[config.mk]
export PLATFORM = asap7
export DESIGN_NAME = hash_lookup
export DESIGN_NICKNAME = d
export VERILOG_FILES = /design/src/rtl/hashmap_pkg.sv /design/src/rtl/crc.sv /design/src/rtl/hash_lookup_fifo.sv /design/src/rtl/hash_lookup.sv
export SDC_FILE = /design/constraint.sdc
export NUM_CORES = 1
export LEC_CHECK = 0
export BUFFER_PORTS_ARGS = -buffer_cell BUFx2_ASAP7_75t_R
export CAP_MARGIN = 20
export CORE_ASPECT_RATIO = 2
export CORE_UTILIZATION = 55
export CORNER = TC
export CTS_BUF_LIST = BUFx4_ASAP7_75t_R BUFx8_ASAP7_75t_R
export DETAILED_ROUTE_END_ITERATION = 10
export PLACE_DENSITY_LB_ADDON = 0.3
export SLEW_MARGIN = 20
export SYNTH_ARGS = -nofsm -noshare
export SYNTH_HDL_FRONTEND = slang
export SYNTH_SLANG_ARGS = --single-unit
export TNS_END_PERCENT = 50
[constraint.sdc]
# times in ps, capacitances in fF
create_clock -name clk -period 585 [get_ports clk]
set_clock_uncertainty 15 [all_clocks]
set_input_delay 117 -clock clk [delete_from_list [all_inputs] [get_ports clk]]
set_output_delay 117 -clock clk [all_outputs]
set_load 1 [all_outputs]
[src/rtl/hashmap_pkg.sv]
// Shared constants for the hash-table lookup path and its table writer.
// Default widths and the CRC-32 polynomial live here so both sides agree on the bucket layout.
package hashmap_pkg;

    localparam logic [31:0] CRC32_POLY          = 32'h04c11db7;
    localparam int          DEFAULT_KEY_WIDTH   = 32;
    localparam int          DEFAULT_VALUE_WIDTH = 32;
    localparam int          DEFAULT_ADDR_WIDTH  = 10;
    localparam int          DEFAULT_FIFO_DEPTH  = 4;

    // Bucket word is {valid, key, value}, valid in the MSB.
    function automatic int entry_width(input int key_w, input int value_w);
        return 1 + key_w + value_w;
    endfunction

endpackage

[src/rtl/crc.sv]
// Combinational CRC: zero initial value, data consumed MSB first, no reflection, no final XOR.
// The result equals (data * x^POLY_SIZE) mod P, so single-bit keys map straight onto POLY.
module crc
    import hashmap_pkg::*;
#(
    parameter int                    POLY_SIZE  = 32,
    parameter logic [POLY_SIZE-1:0]  POLY       = CRC32_POLY,
    parameter int                    DATA_WIDTH = 32
) (
    input  logic [DATA_WIDTH-1:0] data_in,
    output logic [POLY_SIZE-1:0]  crc_out
);

    function automatic logic [POLY_SIZE-1:0] crc_calc(input logic [DATA_WIDTH-1:0] d);
        logic [POLY_SIZE-1:0] r;
        logic                 fb;
        r = '0;
        for (int i = DATA_WIDTH - 1; i >= 0; i--) begin
            fb = r[POLY_SIZE-1] ^ d[i];
            r  = r << 1;
            if (fb) begin
                r = r ^ POLY;
            end
        end
        return r;
    endfunction

    assign crc_out = crc_calc(data_in);

endmodule

[src/rtl/hash_lookup_fifo.sv]
// Synchronous result FIFO with a registered show-ahead head, occupancy count and async reset.
// The head register holds the last popped word once the FIFO drains.
module hash_lookup_fifo #(
    parameter int WIDTH = 8,
    parameter int DEPTH = 4
) (
    input  logic                       clk,
    input  logic                       rst_n,
    input  logic                       push,
    input  logic [WIDTH-1:0]           wr_data,
    input  logic                       pop,
    output logic [WIDTH-1:0]           rd_data,
    output logic                       empty,
    output logic                       full,
    output logic [$clog2(DEPTH):0]     count
);

    localparam int PW = $clog2(DEPTH);
    localparam int CW = PW + 1;

    localparam logic [CW-1:0] CNT_ONE  = CW'(1);
    localparam logic [CW-1:0] CNT_FULL = CW'(DEPTH);

    logic [WIDTH-1:0] mem [DEPTH];
    logic [PW-1:0]    wr_ptr;
    logic [PW-1:0]    rd_ptr;
    logic [PW-1:0]    rd_next;
    logic             do_push;
    logic             do_pop;

    assign empty   = (count == '0);
    assign full    = (count == CNT_FULL);
    assign do_pop  = pop && !empty;
    assign do_push = push && (!full || do_pop);
    assign rd_next = rd_ptr + 1'b1;

    // NOTE: the storage array has no reset; only pointers, count and the head register do.
    always_ff @(posedge clk) begin
        if (do_push) begin
            mem[wr_ptr] <= wr_data;
        end
    end

    always_ff @(posedge clk or negedge rst_n) begin
        if (!rst_n) begin
            wr_ptr  <= '0;
            rd_ptr  <= '0;
            count   <= '0;
            rd_data <= '0;
        end else begin
            if (do_push) begin
                wr_ptr <= wr_ptr + 1'b1;
            end
            if (do_pop) begin
                rd_ptr <= rd_next;
            end

            case ({do_push, do_pop})
                2'b10:   count <= count + CNT_ONE;
                2'b01:   count <= count - CNT_ONE;
                default: count <= count;
            endcase

            // Head follows the next valid entry; a push into an (about to be) empty FIFO bypasses storage.
            if (do_push && (empty || (do_pop && count == CNT_ONE))) begin
                rd_data <= wr_data;
            end else if (do_pop && count > CNT_ONE) begin
                rd_data <= mem[rd_next];
            end
        end
    end

endmodule

[src/rtl/hash_lookup.sv]
// Pipelined hash-table lookup: CRC the key, read one bucket from a 1-cycle sync RAM, compare,
// and queue {hit, value, key, hash} in a result FIFO guarded by a credit counter.
module hash_lookup
    import hashmap_pkg::*;
#(
    parameter int          KEY_WIDTH   = DEFAULT_KEY_WIDTH,
    parameter int          VALUE_WIDTH = DEFAULT_VALUE_WIDTH,
    parameter int          ADDR_WIDTH  = DEFAULT_ADDR_WIDTH,
    parameter logic [31:0] POLY        = CRC32_POLY,
    parameter int          FIFO_DEPTH  = DEFAULT_FIFO_DEPTH
) (
    input  logic                                 clk,
    input  logic                                 rst_n,
    input  logic                                 in_valid,
    output logic                                 in_ready,
    input  logic [KEY_WIDTH-1:0]                 in_key,
    output logic                                 mem_rd_en,
    output logic [ADDR_WIDTH-1:0]                mem_rd_addr,
    input  logic [1+KEY_WIDTH+VALUE_WIDTH-1:0]   mem_rd_data,
    output logic                                 out_valid,
    input  logic                                 out_ready,
    output logic                                 out_hit,
    output logic [VALUE_WIDTH-1:0]               out_value,
    output logic [KEY_WIDTH-1:0]                 out_key,
    output logic [ADDR_WIDTH-1:0]                out_hash
);

    localparam int EW = entry_width(KEY_WIDTH, VALUE_WIDTH);
    localparam int DW = 1 + VALUE_WIDTH + KEY_WIDTH + ADDR_WIDTH;
    localparam int CW = $clog2(FIFO_DEPTH) + 1;

    localparam logic [CW-1:0] CREDIT_ONE = CW'(1);
    localparam logic [CW-1:0] CREDIT_MAX = CW'(FIFO_DEPTH);

    logic [31:0]            crc_value;
    logic [ADDR_WIDTH-1:0]  hash;
    logic                   accept;
    logic                   pop;
    logic [CW-1:0]          credits;
    logic [CW-1:0]          credits_next;

    // Stage A registers double as the table read request.
    logic                   a_valid;
    logic [KEY_WIDTH-1:0]   a_key;
    logic [ADDR_WIDTH-1:0]  a_hash;

    // Stage B carries the request alongside the outstanding RAM read.
    logic                   b_valid;
    logic [KEY_WIDTH-1:0]   b_key;
    logic [ADDR_WIDTH-1:0]  b_hash;

    logic                   entry_valid;
    logic [KEY_WIDTH-1:0]   entry_key;
    logic [VALUE_WIDTH-1:0] entry_value;
    logic                   c_hit;
    logic [VALUE_WIDTH-1:0] c_value;

    logic [DW-1:0]          fifo_wr_data;
    logic [DW-1:0]          fifo_rd_data;
    logic                   fifo_empty;
    logic                   fifo_full;
    logic [CW-1:0]          fifo_count;
    logic                   unused_bits;

    crc #(
        .POLY_SIZE  (32),
        .POLY       (POLY),
        .DATA_WIDTH (KEY_WIDTH)
    ) u_crc (
        .data_in (in_key),
        .crc_out (crc_value)
    );

    assign hash   = crc_value[ADDR_WIDTH-1:0];
    assign accept = in_valid && in_ready;
    assign pop    = out_valid && out_ready;

    always_comb begin
        credits_next = credits;
        case ({accept, pop})
            2'b10:   credits_next = credits + CREDIT_ONE;
            2'b01:   credits_next = credits - CREDIT_ONE;
            default: credits_next = credits;
        endcase
    end

    // NOTE: in_ready is registered from credits_next, so it already reflects this cycle's accept/pop.
    always_ff @(posedge clk or negedge rst_n) begin
        if (!rst_n) begin
            credits  <= '0;
            in_ready <= 1'b0;
        end else begin
            credits  <= credits_next;
            in_ready <= (credits_next < CREDIT_MAX);
        end
    end

    always_ff @(posedge clk or negedge rst_n) begin
        if (!rst_n) begin
            a_valid <= 1'b0;
            a_key   <= '0;
            a_hash  <= '0;
            b_valid <= 1'b0;
            b_key   <= '0;
            b_hash  <= '0;
        end else begin
            a_valid <= accept;
            if (accept) begin
                a_key  <= in_key;
                a_hash <= hash;
            end
            b_valid <= a_valid;
            if (a_valid) begin
                b_key  <= a_key;
                b_hash <= a_hash;
            end
        end
    end

    assign mem_rd_en   = a_valid;
    assign mem_rd_addr = a_hash;

    assign entry_valid = mem_rd_data[EW-1];
    assign entry_key   = mem_rd_data[EW-2 -: KEY_WIDTH];
    assign entry_value = mem_rd_data[VALUE_WIDTH-1:0];

    assign c_hit        = entry_valid && (entry_key == b_key);
    assign c_value      = c_hit ? entry_value : '0;
    assign fifo_wr_data = {c_hit, c_value, b_key, b_hash};

    hash_lookup_fifo #(
        .WIDTH (DW),
        .DEPTH (FIFO_DEPTH)
    ) u_fifo (
        .clk     (clk),
        .rst_n   (rst_n),
        .push    (b_valid),
        .wr_data (fifo_wr_data),
        .pop     (out_ready),
        .rd_data (fifo_rd_data),
        .empty   (fifo_empty),
        .full    (fifo_full),
        .count   (fifo_count)
    );

    assign out_valid = !fifo_empty;
    assign {out_hit, out_value, out_key, out_hash} = fifo_rd_data;

    assign unused_bits = ^{crc_value, fifo_count, fifo_full};

endmodule

==> results.py, run 1 <==
metrics = {
    "sta": {
        "fmax_mhz": 2250,
        "finalCriticalPeriod_ps": 444,
        "finalSetupViolations": 0,
        "grt_setup_unrepaired": "no",
        "slew_viol_final": 0,
        "hold_violations": 0,
        "fin_crit_sh_pct": 75.8,
        "timing.slew.headroom_pct": 30.8,
        "holdWs_ps": 30.4,
        "fin_setup_tns_ps": 0,
        "tightest_slew_ps": 222,
    },
    "floorplan": {
        "die_height_um": 36.9,
        "die_area_sq_um": 716,
        "core_area_sq_um": 601,
        "die-width_um": 19.4,
        "start_util_pct": 55.6,
        "placementRows": 128,
        "num_io_pins": 189,
    },
    "critical_path": {
        "critPathSlowestCell": "DFFASRHQNx1",
        "crit_type": "register to register",
        "r2r-start": "b_key[30]",
        "path_common_cell": "OR4x1",
        "path_cells": "XNOR2x2 > AO21x1 > OR4x1 > OR4x1 > OR4x1 > INVx1 > AND5x2 > BUFx6f > AND2x2 > AO21x1",
        "max_stage_delay_ps": 64,
        "end_kind": "register",
        "r2r_slack_ps": 141,
        "r2r-end": "u_fifo.rd_data[69]",
        "r2r_cells": 10,
        "worst-path-max-fanout": 18,
        "required_ps": 639,
        "crit_arrival_ps": 498,
        "cp-start-kind": "register",
    },
    "placed_design": {
        "hpwlAfterDp_mm": 4.70,
        "numPortBuffers": 188,
        "routabilityCongestion": 0.612,
    },
    "final_layout": {
        "antennaDiodeCount": 0,
        "mostFrequentLayoutCell": "OA21x2",
        "final_core_util_pct": 61.4,
        "final_cell_mix": "397 x OA21x2, 354 x NAND2x1, 300 x DFFHQNx1, 296 x INVx1, 187 x BUFx2",
        "multiInputGateArea_sq_um": 155,
        "layout.nets": 2823,
        "n_fill_cell": 3105,
        "drive_gt1_share_pct": 36.2,
        "regArea_sq_um": 153,
        "area_growth_pct": 10.3,
    },
    "flow_run": {
        "drv_cap": 0,
    },
    "global_route": {
        "track_usage_pct": 12.2,
        "grt_pass1_vias": 20900,
        "grt_max_degree": 99,
        "gr-total-overflow": 0,
        "grt_first_pass_wirelength_mm": 11.2,
    },
    "clock_tree": {
        "clk_pin_slew_ps": 17,
        "clockBufferDepth": 3,
        "numClockSinks": 472,
        "post_cts_resized": 0,
        "cts_setup_buffers": 0,
        "cts_tree": "built",
        "clock-root-buffer": "BUFx8",
        "numCtsBuffers": 50,
        "ctsHtreeMaxLevel": 2,
        "ctsHoldBuffers": 0,
        "clk_latency_ps": 92,
    },
    "logic_synthesis": {
        "synthesis.area_sq_um": 334,
        "postSynthCellCount": 2446,
        "yosysWarnings": 1,
        "synth_cell_type_count": 32,
        "synth-seq-cells": 472,
        "synth-seq-area-share_pct": 45.7,
        "synth_area_per_cell_sq_um": 0.137,
    },
    "pwr": {
        "leakage_uw": 0.277,
        "power_density_nw_per_um2": 15200,
        "ir_worst_vdd_mv": 5.11,
        "p_total_uw": 5590,
    },
    "drt": {
        "route.vias.total": 22300,
        "ant_nets": 0,
        "routed_wl_mm": 7.33,
        "wire_per_inst_um": 2.43,
        "drc_errors": 0,
        "drtPass1Iterations": 4,
        "via_per_inst": 7.39,
        "drtIter0Drc": 502,
    },
    "hold_path": {
        "hp-class": "input pin to async pin",
    },
    "run_status": {
        "status": "finished clean",
    },
}
metal layers:
metal | up-vias | GRT usage [%] | wire, um
M1 | 8409 | - | -
M7 | - | 0 | 0
M6 | 0 | 0 | 0
M3 | 1426 | 27.7 | 3930
M5 | 0 | 2.85 | 205
M4 | 136 | 2.81 | 777
M2 | 12300 | 25.5 | 2420
worst max-delay path by stage:
stage,from,endpoint,slack [ps],depth (start not counted)
after floorplan,in_key[8],mem_rd_addr[7],120,10
after global placement,in_key[23],mem_rd_addr[7],71,11
after detailed placement,in_key[23],mem_rd_addr[7],68,11
after CTS,mem_rd_en,mem_rd_en,145,2
after global routing,b_key[30],u_fifo.rd_data[72],134,10
final,b_key[30],u_fifo.rd_data[69],141,10
worst max-delay path, delay by kind of cell, from the launching register on:
family          cells  cell delay [ps]
buf+inv             2               48
flops               1               64
simple gates        5              197
xor+xnor            1               39
compound gates      2               42
through the flow:
| step | cell area [sq um] | instances | setup WS [ps] |
|---|---|---|---|
| 5_1_grt | 369 | 3019 | 134 |
| 3_5_place_dp | 355 | 2925 | 68.1 |
| 2_1_floorplan | 342 | 2617 | 120 |
| 6_report | 369 | 3019 | 141 |
| 3_3_place_gp | 355 | 2925 | 70.9 |
| 4_1_cts | 369 | 3019 | 145 |
area by class of cell:
type	count	area share, %
repair buffers	233	5.14
multi-input cells	1492	42.1
inverters	300	3.57
clock inverters	14	0.253
well taps	256	2.02
tie cells	172	2.04
clock buffers	80	3.48
flip-flops and latches	472	41.4
cell usage after synthesis (all sizes together):
library cell | count | share of area [%]
OA21 | 397 | 12
NAND2 | 354 | 9.3
DFFHQN | 300 | 26
INV | 300 | 3.9
BUF | 181 | 4.0
AO21 | 174 | 4.6
DFFASRHQN | 172 | 20
OA211 | 122 | 4.3
XNOR2 | 111 | 5.5
OR3 | 92 | 2.4
NOR2 | 67 | 1.8
AO221 | 45 | 2.0
AND2 | 38 | 0.99
AO32 | 33 | 1.2
XOR2 | 28 | 1.4
AND3 | 5 | 0.13
AO22 | 4 | 0.16
OAI22 | 4 | 0.17
OR2 | 4 | 0.10
OR4 | 4 | 0.12
AND4 | 3 | 0.092
AND5 | 2 | 0.12
AOI22 | 1 | 0.044
FA | 1 | 0.061
OA222 | 1 | 0.052
OA22 | 1 | 0.044
OAI21 | 1 | 0.035
TIEHI | 1 | 0.013
cells by family (layout without fill, tap and decap cells):
kind of cell / Yosys count / after routing / synth area share (%)
other cells: 1 / 172 / 0.0131
fa+ha+maj: 1 / 1 / 0.0611
compound gates: 783 / 783 / 24.6
xor+xnor: 139 / 139 / 6.82
simple gates: 569 / 569 / 15.0
flops: 472 / 472 / 45.7
buf+inv: 481 / 627 / 7.89
registers in the layout, indices dropped and copies added, names as in the netlist, 2 cells and up:
register        flops
a_key              32
b_hash             10
b_key              32
credits             3
mem_rd_addr        10
u_fifo.count        3
u_fifo.mem        300
u_fifo.rd_data     75
u_fifo.rd_ptr       2
u_fifo.wr_ptr       2
power by group:
| part | switching, uW | internal (uW) |
|---|---|---|
| registers | 303 | 1790 |
| logic | 1280 | 1450 |
| clock network | 339 | 423 |
| total | 1920 | 3670 |
Note: power is estimated with default switching activity, not from simulation.
==> inputs of run 2 (changes only) <==
==> constraint.sdc (replaced) <==
# times in ps, capacitances in fF
create_clock -name clk -period 360 [get_ports clk]
set_clock_uncertainty 15 [all_clocks]
set_input_delay 72 -clock clk [delete_from_list [all_inputs] [get_ports clk]]
set_output_delay 72 -clock clk [all_outputs]
set_load 1 [all_outputs]
==> run 2 against run 1 <==
Compared with the run above:
- the flow now finishes with violations (negative setup slack)
- via count rose by 4.4%
- clock-buffer cell count rose by 6
- worst hold slack got worse by 23 ps
- register-to-register slack got worse by 210 ps
- setup slack got worse by 210 ps
- critical path depth did not move
- global-route usage rose by 0.47 points
- flip-flop and latch count did not move
- cell count rose by 4.0%
==> results.py, run 2 (synthesized netlist as in run 1, its figures left out) <==
metrics = {
    "placed_design": {
        "routabilityCongestion": 0.588,
        "numPortBuffers": 188,
        "hpwlAfterDp_mm": 5.16,
        "placed_area_sq_um": 367,
    },
    "pwr": {
        "p_total_uw": 9260,
        "power_density_nw_per_um2": 24200,
        "leakage_uw": 0.300,
        "ir_worst_vdd_mv": 8.81,
    },
    "critical_path": {
        "critPathSlowestCell": "DFFASRHQNx1",
        "path_common_cell": "OR4x1",
        "end_kind": "register",
        "worst-path-max-fanout": 7,
        "path_cells": "XNOR2x2 > AO21x1 > OR4x1 > OR4x1 > OR4x1 > INVx1 > AND5x2 > BUFx6f > AND2x4 > AO21x1",
        "crit_arrival_ps": 477,
        "cp-start-kind": "register",
        "crit_type": "register to register",
        "required_ps": 411,
        "max_stage_delay_ps": 64,
    },
    "global_route": {
        "gr-total-overflow": 0,
        "grt_pass1_vias": 22000,
        "track_usage_pct": 12.6,
        "grt_max_degree": 77,
        "grt_first_pass_wirelength_mm": 11.7,
    },
    "run_status": {
        "failed_checks": "negative setup slack",
        "status": "complete, but fails checks",
    },
    "final_layout": {
        "drive_gt1_share_pct": 38.8,
        "regMostFlops": "u_fifo.mem",
        "n_fill_cell": 2951,
        "finalInstanceArea_sq_um": 382,
        "top_regs": "u_fifo.mem: 300 flops, u_fifo.rd_data: 75 flops",
        "final_cell_mix": "397 x OA21x2, 354 x NAND2x1, 300 x DFFHQNx1, 297 x INVx1, 204 x BUFx2",
        "area_growth_pct": 14.3,
        "antennaDiodeCount": 0,
        "layout.nets": 2946,
        "mostFrequentLayoutCell": "OA21x2",
        "largest_reg_flops": 300,
    },
    "drt": {
        "ant_nets": 0,
        "drtIter0Drc": 515,
        "route.vias.total": 23300,
        "via_per_inst": 7.42,
        "wl_m3_mm": 4.17,
        "topRoutingLayerUsed": "M5",
        "wire_per_inst_um": 2.42,
        "drtPass1Iterations": 7,
        "routed_wl_mm": 7.61,
        "m4_length_um": 768,
        "wirelength_m2_mm": 2.41,
        "drc_errors": 0,
    },
    "sta": {
        "tightest_slew_ps": 145,
        "finalCriticalPeriod_ps": 426,
        "grt_setup_unrepaired": "yes",
        "timing.slew.headroom_pct": 54.6,
        "holdWs_ps": 7.04,
        "fin_crit_sh_pct": 118,
        "slew_viol_final": 0,
        "hold_violations": 0,
        "finalSetupViolations": 169,
        "fmax_mhz": 2350,
        "timing.final.ws_setup_ps": -65.6,
    },
    "floorplan": {
        "placementRows": 128,
        "start_util_pct": 55.6,
        "die_area_sq_um": 716,
        "die-width_um": 19.4,
        "die_height_um": 36.9,
        "core_area_sq_um": 601,
        "num_io_pins": 189,
    },
    "clock_tree": {
        "ctsHtreeMaxLevel": 2,
        "numCtsBuffers": 49,
        "clk_latency_ps": 90,
        "clockBufferDepth": 3,
        "clock-root-buffer": "BUFx8",
        "numClockSinks": 472,
        "cts_setup_buffers": 0,
        "clk_pin_slew_ps": 17,
        "cts_tree": "built",
    },
    "hold_path": {
        "hp-class": "input pin to register",
    },
    "flow_run": {
        "drv_cap": 0,
    },
}
[run 2: worst max-delay path: cells and delay by family (launching register included)]
family          cells  cell delay [ps]
simple gates        5              188
flops               1               64
buf+inv             2               45
compound gates      2               40
xor+xnor            1               39
[run 2: power by group]
part,total [uW],internal [uW],switching (uW)
combinational,4660,2500,2160
clock,1220,684,532
sequential,3380,2920,466
total,9260,6100,3160
[run 2: metal layers]
layer  global-route usage [%]  up-vias
M6                          0        0
M5                       3.26        0
M3                       29.3     1498
M4                       2.67      180
M1                          -     8648
M2                       25.7    13000
M7                          0        -
[run 2: worst paths after layout]
path / from / end / slack [ps] / cells past startpoint
setup / recovery: b_key[30] / u_fifo.rd_data[72] / -66 / 10
hold / removal: in_key[10] / a_key[10] / 7 / 3
setup reg to reg: b_key[30] / u_fifo.rd_data[72] / -66 / 10
hold reg to reg: u_fifo.mem[0][60] / u_fifo.mem[0][60] / 51 / 2
max in group asynchronous: rst_n / b_key[20] / 205 / 4
min in group asynchronous: rst_n / u_fifo.rd_data[73] / 12 / 3
[run 2: area by class of cell]
| class | count | area [sq um] | share of cell area (%) |
|---|---|---|---|
| repair buffers | 357 | 31.1 | 8.14 |
| flip-flops and latches | 472 | 153 | 39.9 |
| multi-input cells | 1492 | 157 | 41.1 |
| clock buffers | 86 | 13.0 | 3.40 |
| tie cells | 172 | 7.52 | 1.97 |
| inverters | 300 | 13.2 | 3.44 |
| well taps | 256 | 7.46 | 1.95 |
| clock inverters | 4 | 0.321 | 0.0839 |
[run 2: timing repair]
action	CTS	global route
cloned	1	0
pin swaps	13	4
hold buffers	16	1
endpoints found under the setup margin	167	169
resized for setup	9	0
hold endpoints to repair	62	1
[run 2: per-stage QoR]
stage / setup TNS [ps] / instances / setup slack, ps / util, %
2_1_floorplan: -4949 / 2617 / -58.8 / -
3_3_place_gp: -12491 / 3031 / -92.3 / 61.1
3_5_place_dp: -13018 / 3031 / -94.3 / 61.1
4_1_cts: -9329 / 3138 / -64.6 / 63.6
5_1_grt: -11062 / 3139 / -75.2 / 63.6
6_report: -9518 / 3139 / -65.6 / 63.6
